--- src/rtl/memcpy_engine.sv ---
`default_nettype none
// ============================================================================
// memcpy_engine : copy/fill sequencer driving the data-memory port, stalls PC
// Revision 1.0
// ============================================================================

// Access-size encodings shared with the core's controls.sv.
`ifndef LS_BYTE
`define LS_BYTE 2'b00
`endif
`ifndef LS_WORD
`define LS_WORD 2'b10
`endif

module memcpy_engine #(
  parameter int ADDR_WIDTH = 32,
  parameter int DATA_WIDTH = 32,
  parameter int LEN_WIDTH  = 7
) (
  input  logic                  clk,
  input  logic                  rstn,
  input  logic                  start,
  input  logic                  mode,
  input  logic [ADDR_WIDTH-1:0] src_addr,
  input  logic [ADDR_WIDTH-1:0] dst_addr,
  input  logic [LEN_WIDTH-1:0]  length,
  input  logic [7:0]            fill_byte,
  input  logic [DATA_WIDTH-1:0] mem_rdata,
  output logic [ADDR_WIDTH-1:0] mem_addr,
  output logic                  mem_read,
  output logic                  mem_write,
  output logic [1:0]            mem_ls_type,
  output logic [DATA_WIDTH-1:0] mem_wdata,
  output logic                  busy,
  output logic                  stall,
  output logic                  done,
  output logic [LEN_WIDTH-1:0]  bytes_left
);

  localparam int WB  = DATA_WIDTH / 8;
  localparam int OFS = $clog2(WB);

  localparam logic [1:0] S_IDLE  = 2'd0;
  localparam logic [1:0] S_READ  = 2'd1;
  localparam logic [1:0] S_WRITE = 2'd2;
  localparam logic [1:0] S_DONE  = 2'd3;

  logic [1:0]            state, next_state;
  logic [ADDR_WIDTH-1:0] src_cur, dst_cur;
  logic [LEN_WIDTH-1:0]  left;
  logic                  is_fill, back;
  logic [7:0]            fill_val;
  logic [DATA_WIDTH-1:0] buffer;

  logic [ADDR_WIDTH:0]   src_ext, dst_ext, src_end;
  logic                  launch_back;
  logic                  word_unit;
  logic [LEN_WIDTH-1:0]  unit, left_next;
  logic [ADDR_WIDTH-1:0] rd_addr, wr_addr;

  // Overlap test in one extra bit so src+length cannot wrap below dst.
  assign src_ext     = {1'b0, src_addr};
  assign dst_ext     = {1'b0, dst_addr};
  assign src_end     = src_ext + (ADDR_WIDTH+1)'(length);
  assign launch_back = !mode && (dst_ext > src_ext) && (dst_ext < src_end);

  assign word_unit = !back && (dst_cur[OFS-1:0] == '0)
                     && (is_fill || (src_cur[OFS-1:0] == '0))
                     && (left >= LEN_WIDTH'(WB));
  assign unit      = word_unit ? LEN_WIDTH'(WB) : LEN_WIDTH'(1);
  assign left_next = left - unit;
  assign rd_addr   = back ? (src_cur + ADDR_WIDTH'(left) - ADDR_WIDTH'(1)) : src_cur;
  assign wr_addr   = back ? (dst_cur + ADDR_WIDTH'(left) - ADDR_WIDTH'(1)) : dst_cur;

  always_ff @(posedge clk) begin
    if (!rstn) begin
      state    <= S_IDLE;
      src_cur  <= '0;
      dst_cur  <= '0;
      left     <= '0;
      is_fill  <= 1'b0;
      back     <= 1'b0;
      fill_val <= '0;
      buffer   <= '0;
    end else begin
      state <= next_state;
      case (state)
        S_IDLE: begin
          if (start) begin
            src_cur  <= src_addr;
            dst_cur  <= dst_addr;
            left     <= length;
            is_fill  <= mode;
            back     <= launch_back;
            fill_val <= fill_byte;
          end
        end
        S_READ: buffer <= mem_rdata;
        S_WRITE: begin
          left <= left_next;
          if (!back) begin
            src_cur <= src_cur + ADDR_WIDTH'(unit);
            dst_cur <= dst_cur + ADDR_WIDTH'(unit);
          end
        end
        default: ;
      endcase
    end
  end

  always_comb begin
    next_state = state;
    case (state)
      S_IDLE: begin
        if (start) begin
          if (length == '0) next_state = S_DONE;
          else              next_state = mode ? S_WRITE : S_READ;
        end
      end
      S_READ:  next_state = S_WRITE;
      S_WRITE: begin
        if (left_next == '0) next_state = S_DONE;
        else                 next_state = is_fill ? S_WRITE : S_READ;
      end
      default: next_state = S_IDLE;
    endcase
  end

  always_comb begin
    mem_addr    = '0;
    mem_read    = 1'b0;
    mem_write   = 1'b0;
    mem_ls_type = `LS_BYTE;
    mem_wdata   = '0;
    busy        = 1'b0;
    done        = 1'b0;
    case (state)
      S_READ: begin
        busy        = 1'b1;
        mem_read    = 1'b1;
        mem_addr    = rd_addr;
        mem_ls_type = word_unit ? `LS_WORD : `LS_BYTE;
      end
      S_WRITE: begin
        busy        = 1'b1;
        mem_write   = 1'b1;
        mem_addr    = wr_addr;
        mem_ls_type = word_unit ? `LS_WORD : `LS_BYTE;
        mem_wdata   = is_fill ? {WB{fill_val}} : buffer;
      end
      S_DONE: done = 1'b1;
      default: ;
    endcase
    stall = busy || ((state == S_IDLE) && start);
  end

  assign bytes_left = left;

endmodule

`default_nettype wire

--- config.mk ---
export PLATFORM = asap7
export DESIGN_NAME = memcpy_engine
export DESIGN_NICKNAME = d
export VERILOG_FILES = /design/src/rtl/memcpy_engine.sv
export SDC_FILE = /design/constraint.sdc
export NUM_CORES = 1
export LEC_CHECK = 0
export BUFFER_PORTS_ARGS = -buffer_cell BUFx2_ASAP7_75t_R
export CAP_MARGIN = 10
export CORE_UTILIZATION = 45
export CORNER = TC
export CTS_CLUSTER_SIZE = 10
export DETAILED_ROUTE_END_ITERATION = 8
export PLACE_DENSITY_LB_ADDON = 0.08
export SLEW_MARGIN = 20
export SYNTH_ARGS = -nofsm -noshare
export SYNTH_HDL_FRONTEND = slang
export SYNTH_SLANG_ARGS = --single-unit
--- constraint.sdc ---
# times in ps, capacitances in fF
create_clock -name clk -period 695 [get_ports clk]
set_input_delay 34.75 -clock clk [delete_from_list [all_inputs] [get_ports clk]]
set_output_delay 34.75 -clock clk [all_outputs]
set_load 3 [all_outputs]
--- asap7_excerpts/config.mk ---
# Some lines of asap7/config.mk
# A value set with ?= is a default, which the design's own settings replace.
export DONT_USE_CELLS          = *x1p*_ASAP7* *xp*_ASAP7*
export DONT_USE_CELLS          += SDF* ICG*
export IO_PLACER_H             ?= M4
export IO_PLACER_V             ?= M5
export MIN_ROUTING_LAYER       ?= M2
export MIN_CLK_ROUTING_LAYER   ?= M4
export MAX_ROUTING_LAYER       ?= M7
--- asap7_excerpts/tech.lef ---
# Some lines of asap7/lef/asap7_tech_1x_201209.lef
LAYER M1
  TYPE ROUTING ;
  DIRECTION VERTICAL ;
  PITCH 0.036 ;
  WIDTH 0.018 ;
END M1
LAYER M2
  TYPE ROUTING ;
  DIRECTION HORIZONTAL ;
  WIDTH 0.018 ;
  PITCH 0.045 0.036 ;
END M2
LAYER M3
  TYPE ROUTING ;
  DIRECTION VERTICAL ;
  PITCH 0.036 ;
  WIDTH 0.018 ;
END M3
LAYER M4
  TYPE ROUTING ;
  DIRECTION HORIZONTAL ;
  PITCH 0.048 ;
  WIDTH 0.024 ;
END M4
LAYER M5
  TYPE ROUTING ;
  DIRECTION VERTICAL ;
  PITCH 0.048 ;
  WIDTH 0.024 ;
END M5
LAYER M6
  TYPE ROUTING ;
  DIRECTION HORIZONTAL ;
  PITCH 0.064 ;
  WIDTH 0.032 ;
END M6
LAYER M7
  TYPE ROUTING ;
  DIRECTION VERTICAL ;
  PITCH 0.064 ;
  WIDTH 0.032 ;
  TYPE ROUTING ;
  DIRECTION VERTICAL ;
END M7
# Some lines of asap7/lef/asap7sc7p5t_28_R_1x_220121a.lef
SITE asap7sc7p5t
  CLASS CORE ;
  SIZE 0.054 BY 0.270 ;
END asap7sc7p5t
--- asap7_excerpts/setRC.tcl ---
# Some lines of asap7/setRC.tcl
# Resistance in kohm and capacitance in fF, per um of wire. Final timing uses extracted values instead.
set_layer_rc -layer M2 -resistance 4.62311E-02 -capacitance 1.84542E-01
set_layer_rc -layer M3 -resistance 3.63251E-02 -capacitance 1.53955E-01
set_layer_rc -layer M4 -resistance 2.03083E-02 -capacitance 1.89434E-01
set_layer_rc -layer M5 -resistance 1.93005E-02 -capacitance 1.71593E-01
set_layer_rc -layer M6 -resistance 1.18619E-02 -capacitance 1.76146E-01
set_layer_rc -layer M7 -resistance 1.25311E-02 -capacitance 1.47030E-01
set_wire_rc -signal -resistance 3.23151E-02 -capacitance 1.73323E-01
set_wire_rc -clock -resistance 5.13971E-02 -capacitance 1.44549E-01
--- asap7_excerpts/cells.lib ---
/* Excerpt of the cell library that the flow read, with its values unchanged. It holds, for a
   selection of cell families, the type with the most total area after synthesis of run 1. Some
   cells of the worst setup path after synthesis of run 1 are included. Some of that path's arcs
   have their delay table, with only the index points near the path's slews and loads. Where several
   tables fit an arc's edges, the slowest sets its delay; tables that set no delay on this path are
   left out. Units and nominal conditions, the same in each file, are given once. Other cells,
   attributes and tables are omitted. */
/* asap7/lib/NLDM/asap7sc7p5t_AO_RVT_TT_nldm_211120.lib.gz */
library (asap7sc7p5t_AO_RVT_TT_nldm_211120) {
  delay_model : table_lookup;
  capacitive_load_unit (1,ff);
  leakage_power_unit : "1pW";
  time_unit : "1ps";
  voltage_unit : "1V";
  input_threshold_pct_fall : 50;
  input_threshold_pct_rise : 50;
  nom_temperature : 25;
  nom_voltage : 0.7;
  output_threshold_pct_fall : 50;
  output_threshold_pct_rise : 50;
  slew_lower_threshold_pct_fall : 10;
  slew_lower_threshold_pct_rise : 10;
  slew_upper_threshold_pct_fall : 90;
  slew_upper_threshold_pct_rise : 90;
  operating_conditions (PVT_0P7V_25C) {
    process : 1;
    temperature : 25;
    voltage : 0.7;
  }
  lu_table_template (delay_template_7x7_x1) {
    variable_1 : input_net_transition;
    variable_2 : total_output_net_capacitance;
  }
  cell (AO21x1_ASAP7_75t_R) {
    area : 0.08748;
    leakage_power () {
      value : 121.333;
    }
    pin (Y) {
      direction : output;
      function : "(A1 * A2) + (B)";
    }
    pin (A1) {
      direction : input;
      capacitance : 0.556025;
    }
    pin (A2) {
      direction : input;
      capacitance : 0.57002;
    }
    pin (B) {
      direction : input;
      capacitance : 0.570737;
    }
  }
  cell (AO221x1_ASAP7_75t_R) {
    area : 0.1458;
    pin (Y) {
      direction : output;
      function : "(A1 * A2) + (B1 * B2) + (C)";
      timing () {
        related_pin : "B2";
        timing_sense : positive_unate;
        timing_type : combinational;
        when : "(A1 * !A2 * B1 * !C)";
        cell_fall (delay_template_7x7_x1) {
          index_1 ("5, 10, 20");
          index_2 ("0.72, 1.44");
          values ( \
            "27.4815, 31.0842", \
            "28.7274, 32.323", \
            "31.5795, 35.1808" \
          );
        }
      }
    }
    pin (A1) {
      direction : input;
      capacitance : 0.47191;
    }
    pin (A2) {
      direction : input;
      capacitance : 0.437606;
    }
    pin (B1) {
      direction : input;
      capacitance : 0.517836;
    }
    pin (B2) {
      direction : input;
      capacitance : 0.484954;
    }
    pin (C) {
      direction : input;
      capacitance : 0.481658;
    }
  }
}
/* asap7/lib/NLDM/asap7sc7p5t_INVBUF_RVT_TT_nldm_220122.lib.gz */
library (asap7sc7p5t_INVBUF_RVT_TT_nldm_211120) {
  lu_table_template (delay_template_7x7_x1) {
    variable_1 : input_net_transition;
    variable_2 : total_output_net_capacitance;
  }
  cell (BUFx2_ASAP7_75t_R) {
    area : 0.0729;
    pin (Y) {
      direction : output;
      function : "A";
      timing () {
        related_pin : "A";
        timing_sense : positive_unate;
        timing_type : combinational;
        cell_fall (delay_template_7x7_x1) {
          index_1 ("5, 10, 20");
          index_2 ("1.44, 2.88, 5.76");
          values ( \
            "18.469, 21.5177, 26.7805", \
            "20.1543, 23.2247, 28.4881", \
            "23.8343, 26.8191, 32.0155" \
          );
        }
      }
    }
    pin (A) {
      direction : input;
      capacitance : 0.534279;
    }
  }
  cell (INVx1_ASAP7_75t_R) {
    area : 0.04374;
    pin (Y) {
      direction : output;
      function : "!A";
      timing () {
        related_pin : "A";
        timing_sense : negative_unate;
        timing_type : combinational;
        cell_rise (delay_template_7x7_x1) {
          index_1 ("20, 40, 80");
          index_2 ("2.88, 5.76");
          values ( \
            "21.1646, 32.4575", \
            "28.2361, 39.9619", \
            "38.7407, 54.3196" \
          );
        }
      }
    }
    pin (A) {
      direction : input;
      capacitance : 0.619928;
    }
  }
}
/* asap7/lib/NLDM/asap7sc7p5t_OA_RVT_TT_nldm_211120.lib.gz */
library (asap7sc7p5t_OA_RVT_TT_nldm_211120) {
  lu_table_template (delay_template_7x7_x1) {
    variable_1 : input_net_transition;
    variable_2 : total_output_net_capacitance;
  }
  cell (OA211x2_ASAP7_75t_R) {
    area : 0.11664;
    leakage_power () {
      value : 158.446;
    }
    pin (Y) {
      direction : output;
      function : "(A1 * B * C) + (A2 * B * C)";
    }
    pin (A1) {
      direction : input;
      capacitance : 0.488092;
    }
    pin (A2) {
      direction : input;
      capacitance : 0.516908;
    }
    pin (B) {
      direction : input;
      capacitance : 0.393812;
    }
    pin (C) {
      direction : input;
      capacitance : 0.404454;
    }
  }
  cell (OA21x2_ASAP7_75t_R) {
    area : 0.10206;
    pin (Y) {
      direction : output;
      function : "(A1 * B) + (A2 * B)";
      timing () {
        related_pin : "B";
        timing_sense : positive_unate;
        timing_type : combinational;
        when : "(A1 * !A2)";
        cell_fall (delay_template_7x7_x1) {
          index_1 ("10, 20, 40");
          index_2 ("1.44, 2.88");
          values ( \
            "18.7101, 21.695", \
            "22.3075, 25.2924", \
            "28.3945, 31.4929" \
          );
        }
      }
    }
    pin (A1) {
      direction : input;
      capacitance : 0.554684;
    }
    pin (A2) {
      direction : input;
      capacitance : 0.584891;
    }
    pin (B) {
      direction : input;
      capacitance : 0.572654;
    }
  }
}
/* asap7/lib/NLDM/asap7sc7p5t_SEQ_RVT_TT_nldm_220123.lib */
library (asap7sc7p5t_SEQ_RVT_TT_nldm_220123) {
  cell (DFFHQNx1_ASAP7_75t_R) {
    area : 0.2916;
    leakage_power () {
      value : 229.737;
    }
    pin (QN) {
      direction : output;
      function : "IQN";
    }
    pin (CLK) {
      direction : input;
      capacitance : 0.474736;
    }
    pin (D) {
      direction : input;
      capacitance : 0.558822;
    }
    ff (IQN,IQNN) {
      clocked_on : "CLK";
      next_state : "!D";
    }
  }
}
/* asap7/lib/NLDM/asap7sc7p5t_SIMPLE_RVT_TT_nldm_211120.lib.gz */
library (asap7sc7p5t_SIMPLE_RVT_TT_nldm_211120) {
  lu_table_template (delay_template_7x7_x1) {
    variable_1 : input_net_transition;
    variable_2 : total_output_net_capacitance;
  }
  cell (AND2x2_ASAP7_75t_R) {
    area : 0.08748;
    pin (Y) {
      direction : output;
      function : "(A * B)";
      timing () {
        related_pin : "B";
        timing_sense : positive_unate;
        timing_type : combinational;
        cell_fall (delay_template_7x7_x1) {
          index_1 ("5, 10, 20");
          index_2 ("1.44, 2.88");
          values ( \
            "19.0076, 22.1021", \
            "20.6979, 23.8095", \
            "24.3725, 27.4639" \
          );
        }
      }
    }
    pin (A) {
      direction : input;
      capacitance : 0.483326;
    }
    pin (B) {
      direction : input;
      capacitance : 0.526322;
    }
  }
  cell (OR3x1_ASAP7_75t_R) {
    area : 0.08748;
    pin (Y) {
      direction : output;
      function : "(A) + (B) + (C)";
      timing () {
        related_pin : "B";
        timing_sense : positive_unate;
        timing_type : combinational;
        cell_fall (delay_template_7x7_x1) {
          index_1 ("20, 40");
          index_2 ("2.88, 5.76");
          values ( \
            "40.4876, 50.7821", \
            "45.0603, 55.3883" \
          );
        }
      }
    }
    pin (A) {
      direction : input;
      capacitance : 0.591509;
    }
    pin (B) {
      direction : input;
      capacitance : 0.553062;
    }
    pin (C) {
      direction : input;
      capacitance : 0.553348;
    }
  }
  cell (XNOR2x2_ASAP7_75t_R) {
    area : 0.16038;
    leakage_power () {
      value : 236.537;
    }
    pin (Y) {
      direction : output;
      function : "(A * B) + (!A * !B)";
    }
    pin (A) {
      direction : input;
      capacitance : 0.972655;
    }
    pin (B) {
      direction : input;
      capacitance : 0.940348;
    }
  }
}
# After elaboration in Yosys (flattened, before gate mapping)
# Cells that the tools add are included.
# op_classes
add_sub_neg	8
mul	0
n_div	0
n_lt_le_gt_ge	3
n_eq_ne	5
shifts	0
n_mux	26
bitwise_logic	0
reduce_logical	20
# op_table
operator	n
$mux W32	8
$pmux W32 S2	3
$add A32 B3 Y32	2
$add A32 B7 Y32	2
$sub A32 B1 Y32 const B	2
$add A32 B7 Y33	1
$lt A32 B33 Y1	1
$gt A32 B32 Y1	1
$logic_not A7 Y1	2
$mux W2	7
$pmux W7 S2	1
$ge A7 B3 Y1 const B	1
$mux W7	1
$sub A7 B3 Y7	1
$logic_and A1 B1 Y1	6
$logic_not A2 Y1	3
$pmux W2 S3	1
$eq A2 B2 Y1 const B	2
$mux W1	4
$ne A2 B2 Y1 const B	2
$reduce_and A2 Y1	2
$mux W3	1
$reduce_and A3 Y1	1
$eq A2 B1 Y1 const B	1
other kinds (4)	6
# word_totals
regBits	115
latch_bits	0
ramBits	0
mem_bits_ro	0
input_bits	115
output_inout_bits	78
word_cells	70
mem_count	0

# Logic depth before layout (Yosys ltp)
# Gate-level depths: netlist of run 1.
# logic_depth
word_depth	9
ltp_mapped	18

# Worst setup path after synthesis of run 1
# Ideal clock, no wire load.
# synth_timing
kind	reg-to-reg
start	register left[4], in the netlist bytes_left[4]
end	register dst_cur[31]
setup_ps	6.8
arrival_time_ps	672.1
t_required_ps	688.2
slack_ps	16.1
path_stages_with_launch	18
path_buffers	2
cell_sequence	DFFHQNx1 -> BUFx2 -> AND2x2 -> AO221x1 -> BUFx2 -> INVx1 -> FAx1 -> OR3x1 -> OR2x2 -> OR5x1 -> OR3x1 -> OR4x1 -> OR4x1 -> OR3x1 -> OR3x1 -> OR4x1 -> OA21x2 -> OA211x2
# synth_via
elab_chain_len	6
# synth_rtl
element	line	text
from (decl)	50	logic [LEN_WIDTH-1:0] left;
from (signal assigned)	92	left <= length;
from (signal assigned)	100	left <= left_next;
$ge A7 B3 Y1	69	&& (left >= LEN_WIDTH'(WB));
$logic_and A1 B1 Y1	69	
$mux W3	70	assign unit = word_unit ? LEN_WIDTH'(WB) : LEN_WIDTH'(1);
$add A32 B3 Y32	103	dst_cur <= dst_cur + ADDR_WIDTH'(unit);
$mux W32	101	if (!back) begin
$pmux W32 S2	87	case (state)
to (signal assigned)	91	dst_cur <= dst_addr;
to (signal assigned)	103	
to (decl)	49	logic [ADDR_WIDTH-1:0] src_cur, dst_cur;
# Every way passes these cells. The select of a mux whose other input is x is not followed.
# A chain may end at the register's enable or synchronous reset.

# Worst setup path after layout of run 1
# layout_timing
start	register left[1], in the netlist bytes_left[1]
end	output mem_addr[31]
# layout_via
elab_chain_len	4
word_cells_on_any_way	7
cone_classes	4 x add/sub; 3 x mux
# layout_rtl
element	line	text
$add A32 B7 Y32 (on tied branches)	73, 72	
$sub A32 B1 Y32 (on tied branches)	73, 72	
$mux W32 (on tied branches)	73, 72	
$pmux W32 S2 (*)	137	case (state)
to (decl)	29	output logic [ADDR_WIDTH-1:0] mem_addr,
# Mark *: on every way between the ends. The rest lies on a longest branch, timed or not.

# Cells and area after synthesis of run 1, for the excerpt's cell types
# synth_cell_usage
lib_cell	n	area_um2
DFFHQNx1	115	33.534
XNOR2x2	124	19.887
OA211x2	106	12.364
AO21x1	141	12.335
BUFx2	151	11.008
OR3x1	96	8.398
AND2x2	91	7.961
INVx1	169	7.392
OA21x2	70	7.144
AO221x1	11	1.604
other types (33)	723	82.435
all cells	1797	204.062

# Worst setup path after synthesis of run 1, arc by arc
# Ideal clock, no wire load.
# synth_launch
kind	reg-to-reg
launch_clock_arrival_ps	0.0
# synth_arcs
lib_cell	pins	edge_in_out	input_transition_ps	fanout	output_load_fF	cell_delay_ps	t_out_ps
DFFHQNx1	CLK->QN	rise->fall	0.0	1	0.53	42.3	42.3
BUFx2	A->Y	fall->fall	17.1	7	4.47	28.7	71.0
AND2x2	B->Y	fall->fall	19.5	1	0.48	22.1	93.1
AO221x1	B2->Y	fall->fall	7.5	1	0.53	27.2	120.3
BUFx2	A->Y	fall->fall	11.0	8	4.66	26.8	147.1
INVx1	A->Y	fall->rise	20.1	6	5.11	29.9	177.1
FAx1	B->CON	rise->fall	47.6	4	2.31	38.3	215.4
OR3x1	C->Y	fall->fall	46.9	3	2.10	42.2	257.6
OR2x2	B->Y	fall->fall	21.6	4	2.58	30.5	288.1
OR5x1	E->Y	fall->fall	15.3	7	3.81	63.2	351.2
OR3x1	B->Y	fall->fall	37.6	5	3.32	46.1	397.3
OR4x1	D->Y	fall->fall	29.2	5	3.29	53.4	450.7
OR4x1	D->Y	fall->fall	31.7	3	2.34	49.7	500.4
OR3x1	C->Y	fall->fall	25.5	4	2.60	40.6	541.0
OR3x1	C->Y	fall->fall	24.6	5	3.28	43.0	584.0
OR4x1	D->Y	fall->fall	28.8	1	0.57	40.2	624.1
OA21x2	B->Y	fall->fall	13.1	1	0.52	17.9	642.1
OA211x2	A2->Y	fall->fall	8.6	1	0.56	30.1	672.1
# synth_capture
arrival_time_ps	672.1
t_required_ps	688.2
slack_ps	16.1

==> results of run 1 <==
-- logic make-up (layout without fill, tap and decap cells) --
family | Yosys count | after routing | share of synthesized area, %
buf+inv | 324 | 540 | 9.20
simple gates | 564 | 564 | 25.2
xor+xnor | 152 | 152 | 11.9
other cells | 1 | 1 | 0.0214
compound gates | 603 | 603 | 34.6
fa+ha+maj | 38 | 38 | 2.59
flops | 115 | 115 | 16.4
-- critical path: stages, from the launching register on --
cell	delay [ps]
DFFHQNx1	57
AND2x2	28
INVx2	11
AOI22x1	16
FAx1	40
BUFx3	31
AND3x1	24
OA21x2	26
AOI211x1	12
OR3x1	41
BUFx3	27
AO21x1	23
OA31x2	25
OA211x2	40
AND5x2	37
OR5x1	45
OA21x2	21
XOR2x2	33
AO22x1	22
BUFx3	21
-- cell type report --
class | instances | area, um2
clock buffers | 20 | 3.95
clock inverters | 12 | 1.39
fillers | 2445 | 218
inverters | 169 | 7.46
multi-input cells | 1357 | 152
flip-flops and latches | 115 | 33.6
well taps | 156 | 4.55
tie cells | 1 | 0.0437
repair buffers | 339 | 26.2
-- state kept, by name, indices dropped and copies added (netlist names) --
register / cells
dst_cur: 32
back: 1
buffer: 32
state: 2
fill_val: 8
src_cur: 32
is_fill: 1
bytes_left: 7
-- metal layers --
| layer | share of wire (%) | vias to the layer above | global-route usage, % |
|---|---|---|---|
| M7 | 0 | - | 0 |
| M6 | 0 | 0 | 0 |
| M5 | 1.8 | 0 | 1.91 |
| M4 | 12 | 134 | 4.85 |
| M3 | 45 | 1178 | 23.4 |
| M2 | 42 | 10200 | 32.8 |
| M1 | - | 6841 | - |
-- final timing paths --
check | slack (ps) | to | cells past startpoint
setup / recovery | -11 | mem_addr[31] | 19
hold / removal | 8 | src_cur[29] | 3
setup reg to reg | 12 | dst_cur[31] | 17
hold reg to reg | 81 | dst_cur[2] | 2
-- power by group through the flow --
stage	registers [mW]	clock network, mW	logic [mW]
floorplan	0.263	0	0.596
global placement	0.300	0	0.648
detailed placement	0.300	0	0.650
CTS	0.293	0.230	0.673
global route	0.297	0.237	0.714
finish	0.294	0.229	0.687
-- through the flow --
stage          utilization, %  instance area, um2  hold WS (ps)  setup TNS, ps
5_1_grt                  51.3                 229          2.66           -117
3_3_place_gp             48.0                 214          65.8              0
3_5_place_dp             48.0                 214          65.7              0
2_1_floorplan               -                 204          45.6              0
4_1_cts                  50.9                 227          2.75          -8.46
6_report                 51.3                 229          7.83          -20.5
-- synthesized netlist by cell type, drive strengths merged --
library cell | instances | area share (%)
INV | 169 | 3.6
AO32 | 24 | 1.4
AOI221 | 4 | 0.40
NAND2 | 108 | 4.6
AOI22 | 11 | 0.79
FA | 4 | 0.40
OA221 | 2 | 0.23
OR5 | 17 | 0.97
OAI21 | 66 | 3.8
AND5 | 13 | 0.74
OA22 | 14 | 1.0
OA31 | 8 | 0.86
NOR2 | 58 | 2.5
AO31 | 8 | 0.91
OR3 | 96 | 4.1
AO211 | 2 | 0.23
OAI22 | 4 | 0.29
DFFHQN | 115 | 16
AND2 | 91 | 3.9
AO21 | 141 | 6.0
OA21 | 70 | 3.5
XNOR2 | 124 | 9.7
NOR3 | 1 | 0.079
OA222 | 2 | 0.17
AND3 | 80 | 3.4
AO222 | 2 | 0.17
XOR2 | 28 | 2.2
AOI211 | 5 | 0.43
AOI21 | 52 | 3.0
BUF | 155 | 5.6
AO33 | 3 | 0.21
NAND3 | 4 | 0.31
AND4 | 34 | 1.7
OA211 | 106 | 6.1
OR2 | 32 | 1.4
AO22 | 67 | 4.3
MAJ | 34 | 2.2
OA33 | 1 | 0.071
OR4 | 30 | 1.5
AO221 | 11 | 0.79
TIELO | 1 | 0.021
-- timing repair --
action / 4_1_cts / 5_1_grt
setup buffers: 14 / 13
hold endpoints to repair: 45 / 0
pin swaps: 10 / 20
hold buffers: 86 / 0
gates resized for setup: 7 / 15
gates cloned: 0 / 0
endpoints found under the setup margin: 11 / 11
==> reports/results.txt, run 1 <==
Global Route Usage Sum = 12.9%
Clk slew on worst S/H paths = 16 ps
Die height = 23.3 um
Final period util = 102%
Combinational group share of total power = 56.8%
Critical R2R Launch = bytes_left[2]
Cell internal pwr = 0.717 mW
Share of cells above drive strength 1 = 45.4%
Max_cap viols = 0
Max rail drop VDD = 1.95 mV
Seq pwr share = 24.3%
Critical path endpoint category = output pin
Violated checks = negative setup slack
Vias in the first global route = 15900
Synthesized flop and latch total = 115
CTS max path bufs = 2
Root buffer cell = BUFx4
Mapped Nets = 1916
TritonRoute pass-1 iters = 4
M4 Routed Length = 701 um
NetSw = 0.493 mW
Initial drt markers = 439
Crit path DAT = 671 ps
Avg Inst Size Synth = 0.114 um2
YS warnings = 1
Cts bufs inserted = 17
Finished Layout Cells = 2169
Slew Limit Fails = 0
Max Clk Rate = 1420 MHz
Min cycle time layout = 706 ps
Hold violation count in the final report = 0
Area of the mapped netlist = 204 um2
Sw Share = 40.8%
Core Rows = 78
Register area share after synthesis = 16.4%
H-tree Lvls = 4
Most common cell after layout, fill and taps aside = BUFx2
Die X = 23.3 um
Worst setup path class = register to output pin
Worst min-delay path category = input pin to register
Grt ovf = 0
Via count = 18300
Clk pwr share = 18.9%
CP Launch Type = register
Antenna viol nets, final = 0
Count of buffers from port buffering = 191
Cells after synthesis = 1797
Leak = 196 nW
# setup viols final = 3
CTS Sinks = 115
M3 WL = 2650 um
Netlist cell types = 43
DRT M2 WL = 2480 um
Final wirelength = 5940 um
Fin nets = 2119
CTS tree = built
First-pass GRT wire length = 8790 um
CP required = 660 ps
WL per Instance = 2.74 um
Vias per cell = 8.45
Worst setup margin = -11.1 ps
Hold path startpoint = src_addr[29]
Worst-Skew Late Latency = 88 ps
Clock Skews = 5.87 ps
Slew headroom = 19.9%
CP Launch Point = bytes_left[1]
Commonest cells after routing, fill and taps aside = BUFx2, INVx1, AO21x1
Tot Pwr = 1.21 mW
Ant diodes = 0
Dpl ws = 27.1 ps
GPL Wtd Cong = 0.605
Total I/O pin count = 193
Initial Utilization = 45.7%
Status = finished, violations left
Area Overhead vs Synth = 12.4%
Die footprint = 543 um2
Max FO, Critical Path = 5
Placed cell count = 2022
Power per standard cell area = 5280 nW/um2
Hpwl dp = 4450 um
Unrepaired setup endpoints after global routing = yes
Core box area = 447 um2
Largest net degree at the start of global routing = 98
Slew @ Worst Pin = 256 ps
DRC violations left = 0
Power figures use the tool's default switching activity.
==> inputs of run 2 (changes only) <==
--- a/config.mk
+++ b/config.mk
@@ -12,7 +12,6 @@
 export CTS_CLUSTER_SIZE = 10
 export DETAILED_ROUTE_END_ITERATION = 8
 export PLACE_DENSITY_LB_ADDON = 0.08
-export SLEW_MARGIN = 20
 export SYNTH_ARGS = -nofsm -noshare
 export SYNTH_HDL_FRONTEND = slang
 export SYNTH_SLANG_ARGS = --single-unit
==> constraint.sdc (replaced) <==
# times in ps, capacitances in fF
create_clock -name clk -period 695 [get_ports clk]
set_input_delay 208.5 -clock clk [delete_from_list [all_inputs] [get_ports clk]]
set_output_delay 208.5 -clock clk [all_outputs]
set_load 2 [all_outputs]
==> run 2 against run 1 <==
  * The run still ends with negative setup slack unresolved
  * Core utilization rose by 1.6 points
  * Combinational power rose by 12%
  * Clock skew rose by 0.89 ps
  * Via count fell by 0.47%
  * Critical path type unchanged
==> reports/results.txt, run 2 (synthesis gave the netlist of run 1 again) <==
First-pass GRT wire length = 8830 um
CP max stage cell = DFFHQNx1
Clk slew on worst S/H paths = 17 ps
Most frequent CP cell = OA211x2
Critical R2R Launch = bytes_left[2]
Power per standard cell area = 5480 nW/um2
Vias per cell = 8.29
Via count = 18200
M3 WL = 2620 um
Antenna viol nets, final = 0
Cts bufs inserted = 17
Reg2Reg Depth = 22
Unrepaired setup endpoints after global routing = yes
Min cycle time layout = 854 ps
Share of cells above drive strength 1 = 46.6%
Finished Layout Cells = 2200
Area Overhead vs Synth = 16.0%
CP Cell Sequence = AND2x2 -> INVx2 -> BUFx3 -> FAx1 -> AO22x2 -> AO211x2 -> AOI211x1 -> OR3x1 -> OA211x2 -> OA211x2 -> OA211x2 -> AND5x2 -> OR5x1 -> OA21x2 -> XOR2x2 -> AO22x2 -> BUFx3
Reg-to-Reg End = dst_cur[29]
Tot Pwr = 1.30 mW
Worst min-delay path category = register to register
Crit path DAT = 645 ps
Most common cell after layout, fill and taps aside = BUFx3
Final wirelength = 5950 um
Ant diodes = 0
CTS max path bufs = 2
Critical path endpoint category = output pin
Leak = 213 nW
CP required = 487 ps
M4 Routed Length = 740 um
DRT M2 WL = 2480 um
Largest stage delay on the critical path = 60 ps
Top flop regs = buffer (32), dst_cur (32), src_cur (32)
Dpl ws = -79.7 ps
CP Launch Type = register
# hold bufs at CTS = 0
Initial drt markers = 414
H-tree Lvls = 4
Max_cap viols = 0
Reg-to-reg slack, setup = -4 ps
Final period util = 123%
Clock Skews = 6.76 ps
Count of buffers from port buffering = 191
Core box area = 447 um2
Die height = 23.3 um
Worst hold path depth = 2
Fin nets = 2150
DRC violations left = 0
Worst-Skew Late Latency = 89 ps
Worst setup path class = register to output pin
Root buffer cell = BUFx4
Slew @ Worst Pin = 219 ps
Worst setup margin = -159 ps
Grt ovf = 0
Commonest cells after routing, fill and taps aside = BUFx3, BUFx2, INVx1
Core Rows = 78
CP Launch Point = bytes_left[1]
TritonRoute pass-1 iters = 6
Die footprint = 543 um2
Slew Limit Fails = 0
Initial Utilization = 45.7%
Total I/O pin count = 193
Slew headroom = 31.7%
Violated checks = negative setup slack
GPL Wtd Cong = 0.609
Global Route Usage Sum = 13.0%
Hpwl dp = 4590 um
Largest net degree at the start of global routing = 98
CP top delay family = compound AO/OA/AOI/OAI gates
Max rail drop VDD = 2.00 mV
Max FO, Critical Path = 5
Status = finished, violations left
Setup crit end = mem_addr[31]
Cell depth of the worst setup path = 17
CP Buf/Inv Count = 3
Placed cell count = 2137
Vias in the first global route = 16100
Die X = 23.3 um
Hold violation count in the final report = 0
WL per Instance = 2.70 um
# setup viols final = 28
CTS tree = built
CTS Sinks = 115
Max Clk Rate = 1170 MHz
## run 2: where the power goes
group          switching (mW)  total, mW  internal, mW  leakage [nW]
Clock                   0.114      0.249         0.135          8.09
Sequential             0.0407      0.279         0.239          25.9
Combinational           0.361      0.769         0.408           179
Total                   0.515       1.30         0.782           213
## run 2: worst min-delay path by stage
stage / to / slack (ps) / start
after global placement: dst_cur[2] / 80 / dst_cur[2]
after CTS: dst_cur[2] / 81 / dst_cur[2]
after detailed placement: dst_cur[2] / 81 / dst_cur[2]
final: dst_cur[2] / 81 / dst_cur[2]
after floorplan: dst_cur[2] / 71 / dst_cur[2]
after global routing: fill_val[5] / 85 / fill_val[5]
## run 2: timing repair
action | CTS | global route
cloned | 0 | 0
endpoints found under the setup margin | 25 | 29
gates resized for setup | 46 | 22
pin swaps | 60 | 55
endpoints found under the hold margin | 0 | 0
setup buffers | 15 | 18
## run 2: area by class of cell
class / instances / area, um2
fill: 2510 / 210
multi-input combinational: 1357 / 153
sequential: 115 / 33.6
timing repair buffer: 370 / 31.8
inverter: 169 / 7.46
tap: 156 / 4.55
clock buffer: 19 / 4.01
clock inverter: 13 / 2.61
tie: 1 / 0.0437
## run 2: through the flow
step	cell area, um2	util, %	hold WS (ps)	TNS (ps)
3_3_place_gp	225	50.4	80.3	-643
2_1_floorplan	204	-	70.9	-226
3_5_place_dp	225	50.4	81.3	-711
4_1_cts	234	52.5	81.0	-2633
5_1_grt	237	52.9	84.7	-3162
6_report	237	52.9	81.0	-2639
## run 2: metal layers
layer	GRT usage [%]	vias up
M7	0	-
M6	0	0
M5	1.95	2
M4	4.60	135
M3	23.3	1229
M2	33.6	9965
M1	-	6903
## run 2: tightest hold or removal path, cell delays in order, from the launching register on
cell      delay (ps)
DFFHQNx1          55
BUFx3             24
AOI211x1          15
==> inputs of run 3 (changes only) <==
--- a/config.mk
+++ b/config.mk
@@ -7,6 +7,7 @@
 export LEC_CHECK = 0
 export BUFFER_PORTS_ARGS = -buffer_cell BUFx2_ASAP7_75t_R
 export CAP_MARGIN = 10
+export CORE_ASPECT_RATIO = 0.9
 export CORE_UTILIZATION = 45
 export CORNER = TC
 export CTS_CLUSTER_SIZE = 10
==> run 3 against run 2 <==
  * The run still ends with negative setup slack unresolved
  * Register-to-register slack better by 24 ps
  * Clock skew down 0.68 ps
  * Sequential share of layout area down 0.067 points
  * Cell area up 0.56%
  * Critical path type unchanged
==> reports/results.txt, run 3 (synthesis gave the netlist of run 1 again) <==
Max Clk Rate = 1180 MHz
Worst setup path class = register to output pin
Core box area = 448 um2
Seq pwr share = 20.1%
NetSw = 0.513 mW
First-pass GRT wire length = 8750 um
Fin nets = 2149
Violated checks = negative setup slack
Core Rows = 74
Min cycle time layout = 844 ps
TritonRoute pass-1 iters = 5
Worst min-delay path category = register to register
CTS tree = built
CTS max path bufs = 2
Leak = 216 nW
Total I/O pin count = 193
Tot Pwr = 1.40 mW
Slew Limit Fails = 0
Die X = 24.4 um
Cts bufs inserted = 17
Antenna viol nets, final = 0
Layout fillers = 2503
# hold bufs at CTS = 0
Cell depth of the worst setup path = 17
Most frequent CP cell = OA211x2
Clock Skews = 6.08 ps
Status = finished, violations left
Sw Share = 36.7%
CP max stage cell = DFFHQNx1
CTS Sinks = 115
CP Cell Sequence = AND2x2 -> INVx2 -> AOI22x1 -> FAx1 -> AO22x2 -> AO211x2 -> AOI211x1 -> OR3x2 -> OA211x2 -> OA211x2 -> OA211x2 -> AND5x2 -> OR5x1 -> OA21x2 -> XOR2x2 -> AO22x2 -> BUFx3
Crit path DAT = 636 ps
Worst setup margin = -149 ps
Count of buffers from port buffering = 191
Hpwl dp = 4520 um
Final period util = 122%
CP Buf/Inv Count = 2
WL per Instance = 2.69 um
CP required = 487 ps
Slew headroom = 35.1%
Root buffer cell = BUFx8
Initial Utilization = 45.6%
Die footprint = 543 um2
Final wirelength = 5890 um
Max_cap viols = 0
Cell internal pwr = 0.884 mW
Vias in the first global route = 16100
Placed cell areas = 225 um2
Largest net degree at the start of global routing = 108
Ant diodes = 0
CP top delay family = compound AO/OA/AOI/OAI gates
GPL Wtd Cong = 0.595
DRC violations left = 0
Commonest cells after routing, fill and taps aside = BUFx3, BUFx2, INVx1
Combinational group share of total power = 54.7%
Power per standard cell area = 5870 nW/um2
Grt ovf = 0
Unrepaired setup endpoints after global routing = yes
Via count = 18300
Vias per cell = 8.35
# setup viols final = 25
H-tree Lvls = 4
Most common cell after layout, fill and taps aside = BUFx3
Critical path endpoint category = output pin
Worst-Skew Late Latency = 80 ps
Clk slew on worst S/H paths = 13 ps
Max rail drop VDD = 2.80 mV
Hold violation count in the final report = 0
Slew @ Worst Pin = 208 ps
Final non-filler cell area = 238 um2
CP Launch Type = register
Initial drt markers = 410
Global Route Usage Sum = 12.9%
Die height = 22.2 um
Largest stage delay on the critical path = 56 ps
Worst hold path depth = 2
Reg2Reg Depth = 18
Clk pwr share = 25.2%
Share of cells above drive strength 1 = 46.6%
Max FO, Critical Path = 5
Area Overhead vs Synth = 16.6%
Top flop regs = buffer (32), dst_cur (32), src_cur (32)
-- run 3: cell count changes in the layout (fill, tap and decap cells not counted), sizes merged --
cell,change
BUF,+4
CKINVDC,-3
INV,-2
-- run 3: area by class of cell --
cell class                      count  area [um2]  share of cell area (%)
Inverter                          169        7.46                    3.14
Tap cell                          148        4.32                    1.81
Tie cell                            1      0.0437                  0.0184
Multi-Input combinational cell   1357         153                    64.1
Clock buffer                       24        7.45                    3.13
Timing Repair Buffer              369        31.2                    13.1
Clock inverter                      8        1.25                   0.527
Sequential cell                   115        33.6                    14.1
-- run 3: per-layer routing --
metal  GRT usage (%)  vias to the layer above  wire (um)
M7                 0                        -          0
M6                 0                        0          0
M5              2.57                        0        148
M4              4.35                      142        724
M3              23.1                     1251       2580
M2              33.1                    10000       2440
M1                 -                     6901          -
-- run 3: worst register-to-register path: cells and delay by family (launching register included) --
family | cells | stage delay [ps]
buffers and inverters | 4 | 85
AOI/OAI and AO/OA | 3 | 82
DFF | 1 | 57
and+or+nand+nor | 10 | 406
adders and majority gates | 1 | 36
-- run 3: path summary, 6_finish.rpt --
| path | from | to | slack (ps) |
|---|---|---|---|
| worst min register to register | dst_cur[2] | dst_cur[2] | 81 |
| worst min-delay path | dst_cur[2] | dst_cur[2] | 81 |
| worst max-delay path | dst_cur[1] | mem_addr[31] | -149 |
| worst max register to register | bytes_left[2] | dst_cur[31] | 21 |
-- run 3: power by group through the flow --
stage                     combinational [mW]  sequential, mW  clock, mW
final                                  0.764           0.281      0.352
after global routing                   0.795           0.283      0.362
after CTS                              0.752           0.280      0.354
after detailed placement               0.729           0.285          0
after global placement                 0.726           0.285          0
after floorplan                        0.593           0.263          0
-- run 3: metrics by stage --
stage / hold slack [ps] / utilization, % / setup TNS (ps) / std cells / worst slack [ps]
after floorplan: 70.9 / - / -226 / 1797 / -62.0
after global placement: 79.7 / 50.3 / -704 / 2131 / -83.2
after detailed placement: 80.9 / 50.3 / -811 / 2131 / -92.9
after CTS: 81.7 / 52.8 / -2387 / 2180 / -153
after global routing: 84.4 / 53.1 / -2856 / 2191 / -172
final: 81.3 / 53.1 / -2357 / 2191 / -149
-- run 3: timing repair --
action                                  CTS  global route
resized for setup                        43            14
pin swaps                                60            43
endpoints found under the setup margin   25            27
hold endpoints to repair                  0             0
cloned                                    0             0
setup buffers                            17            12
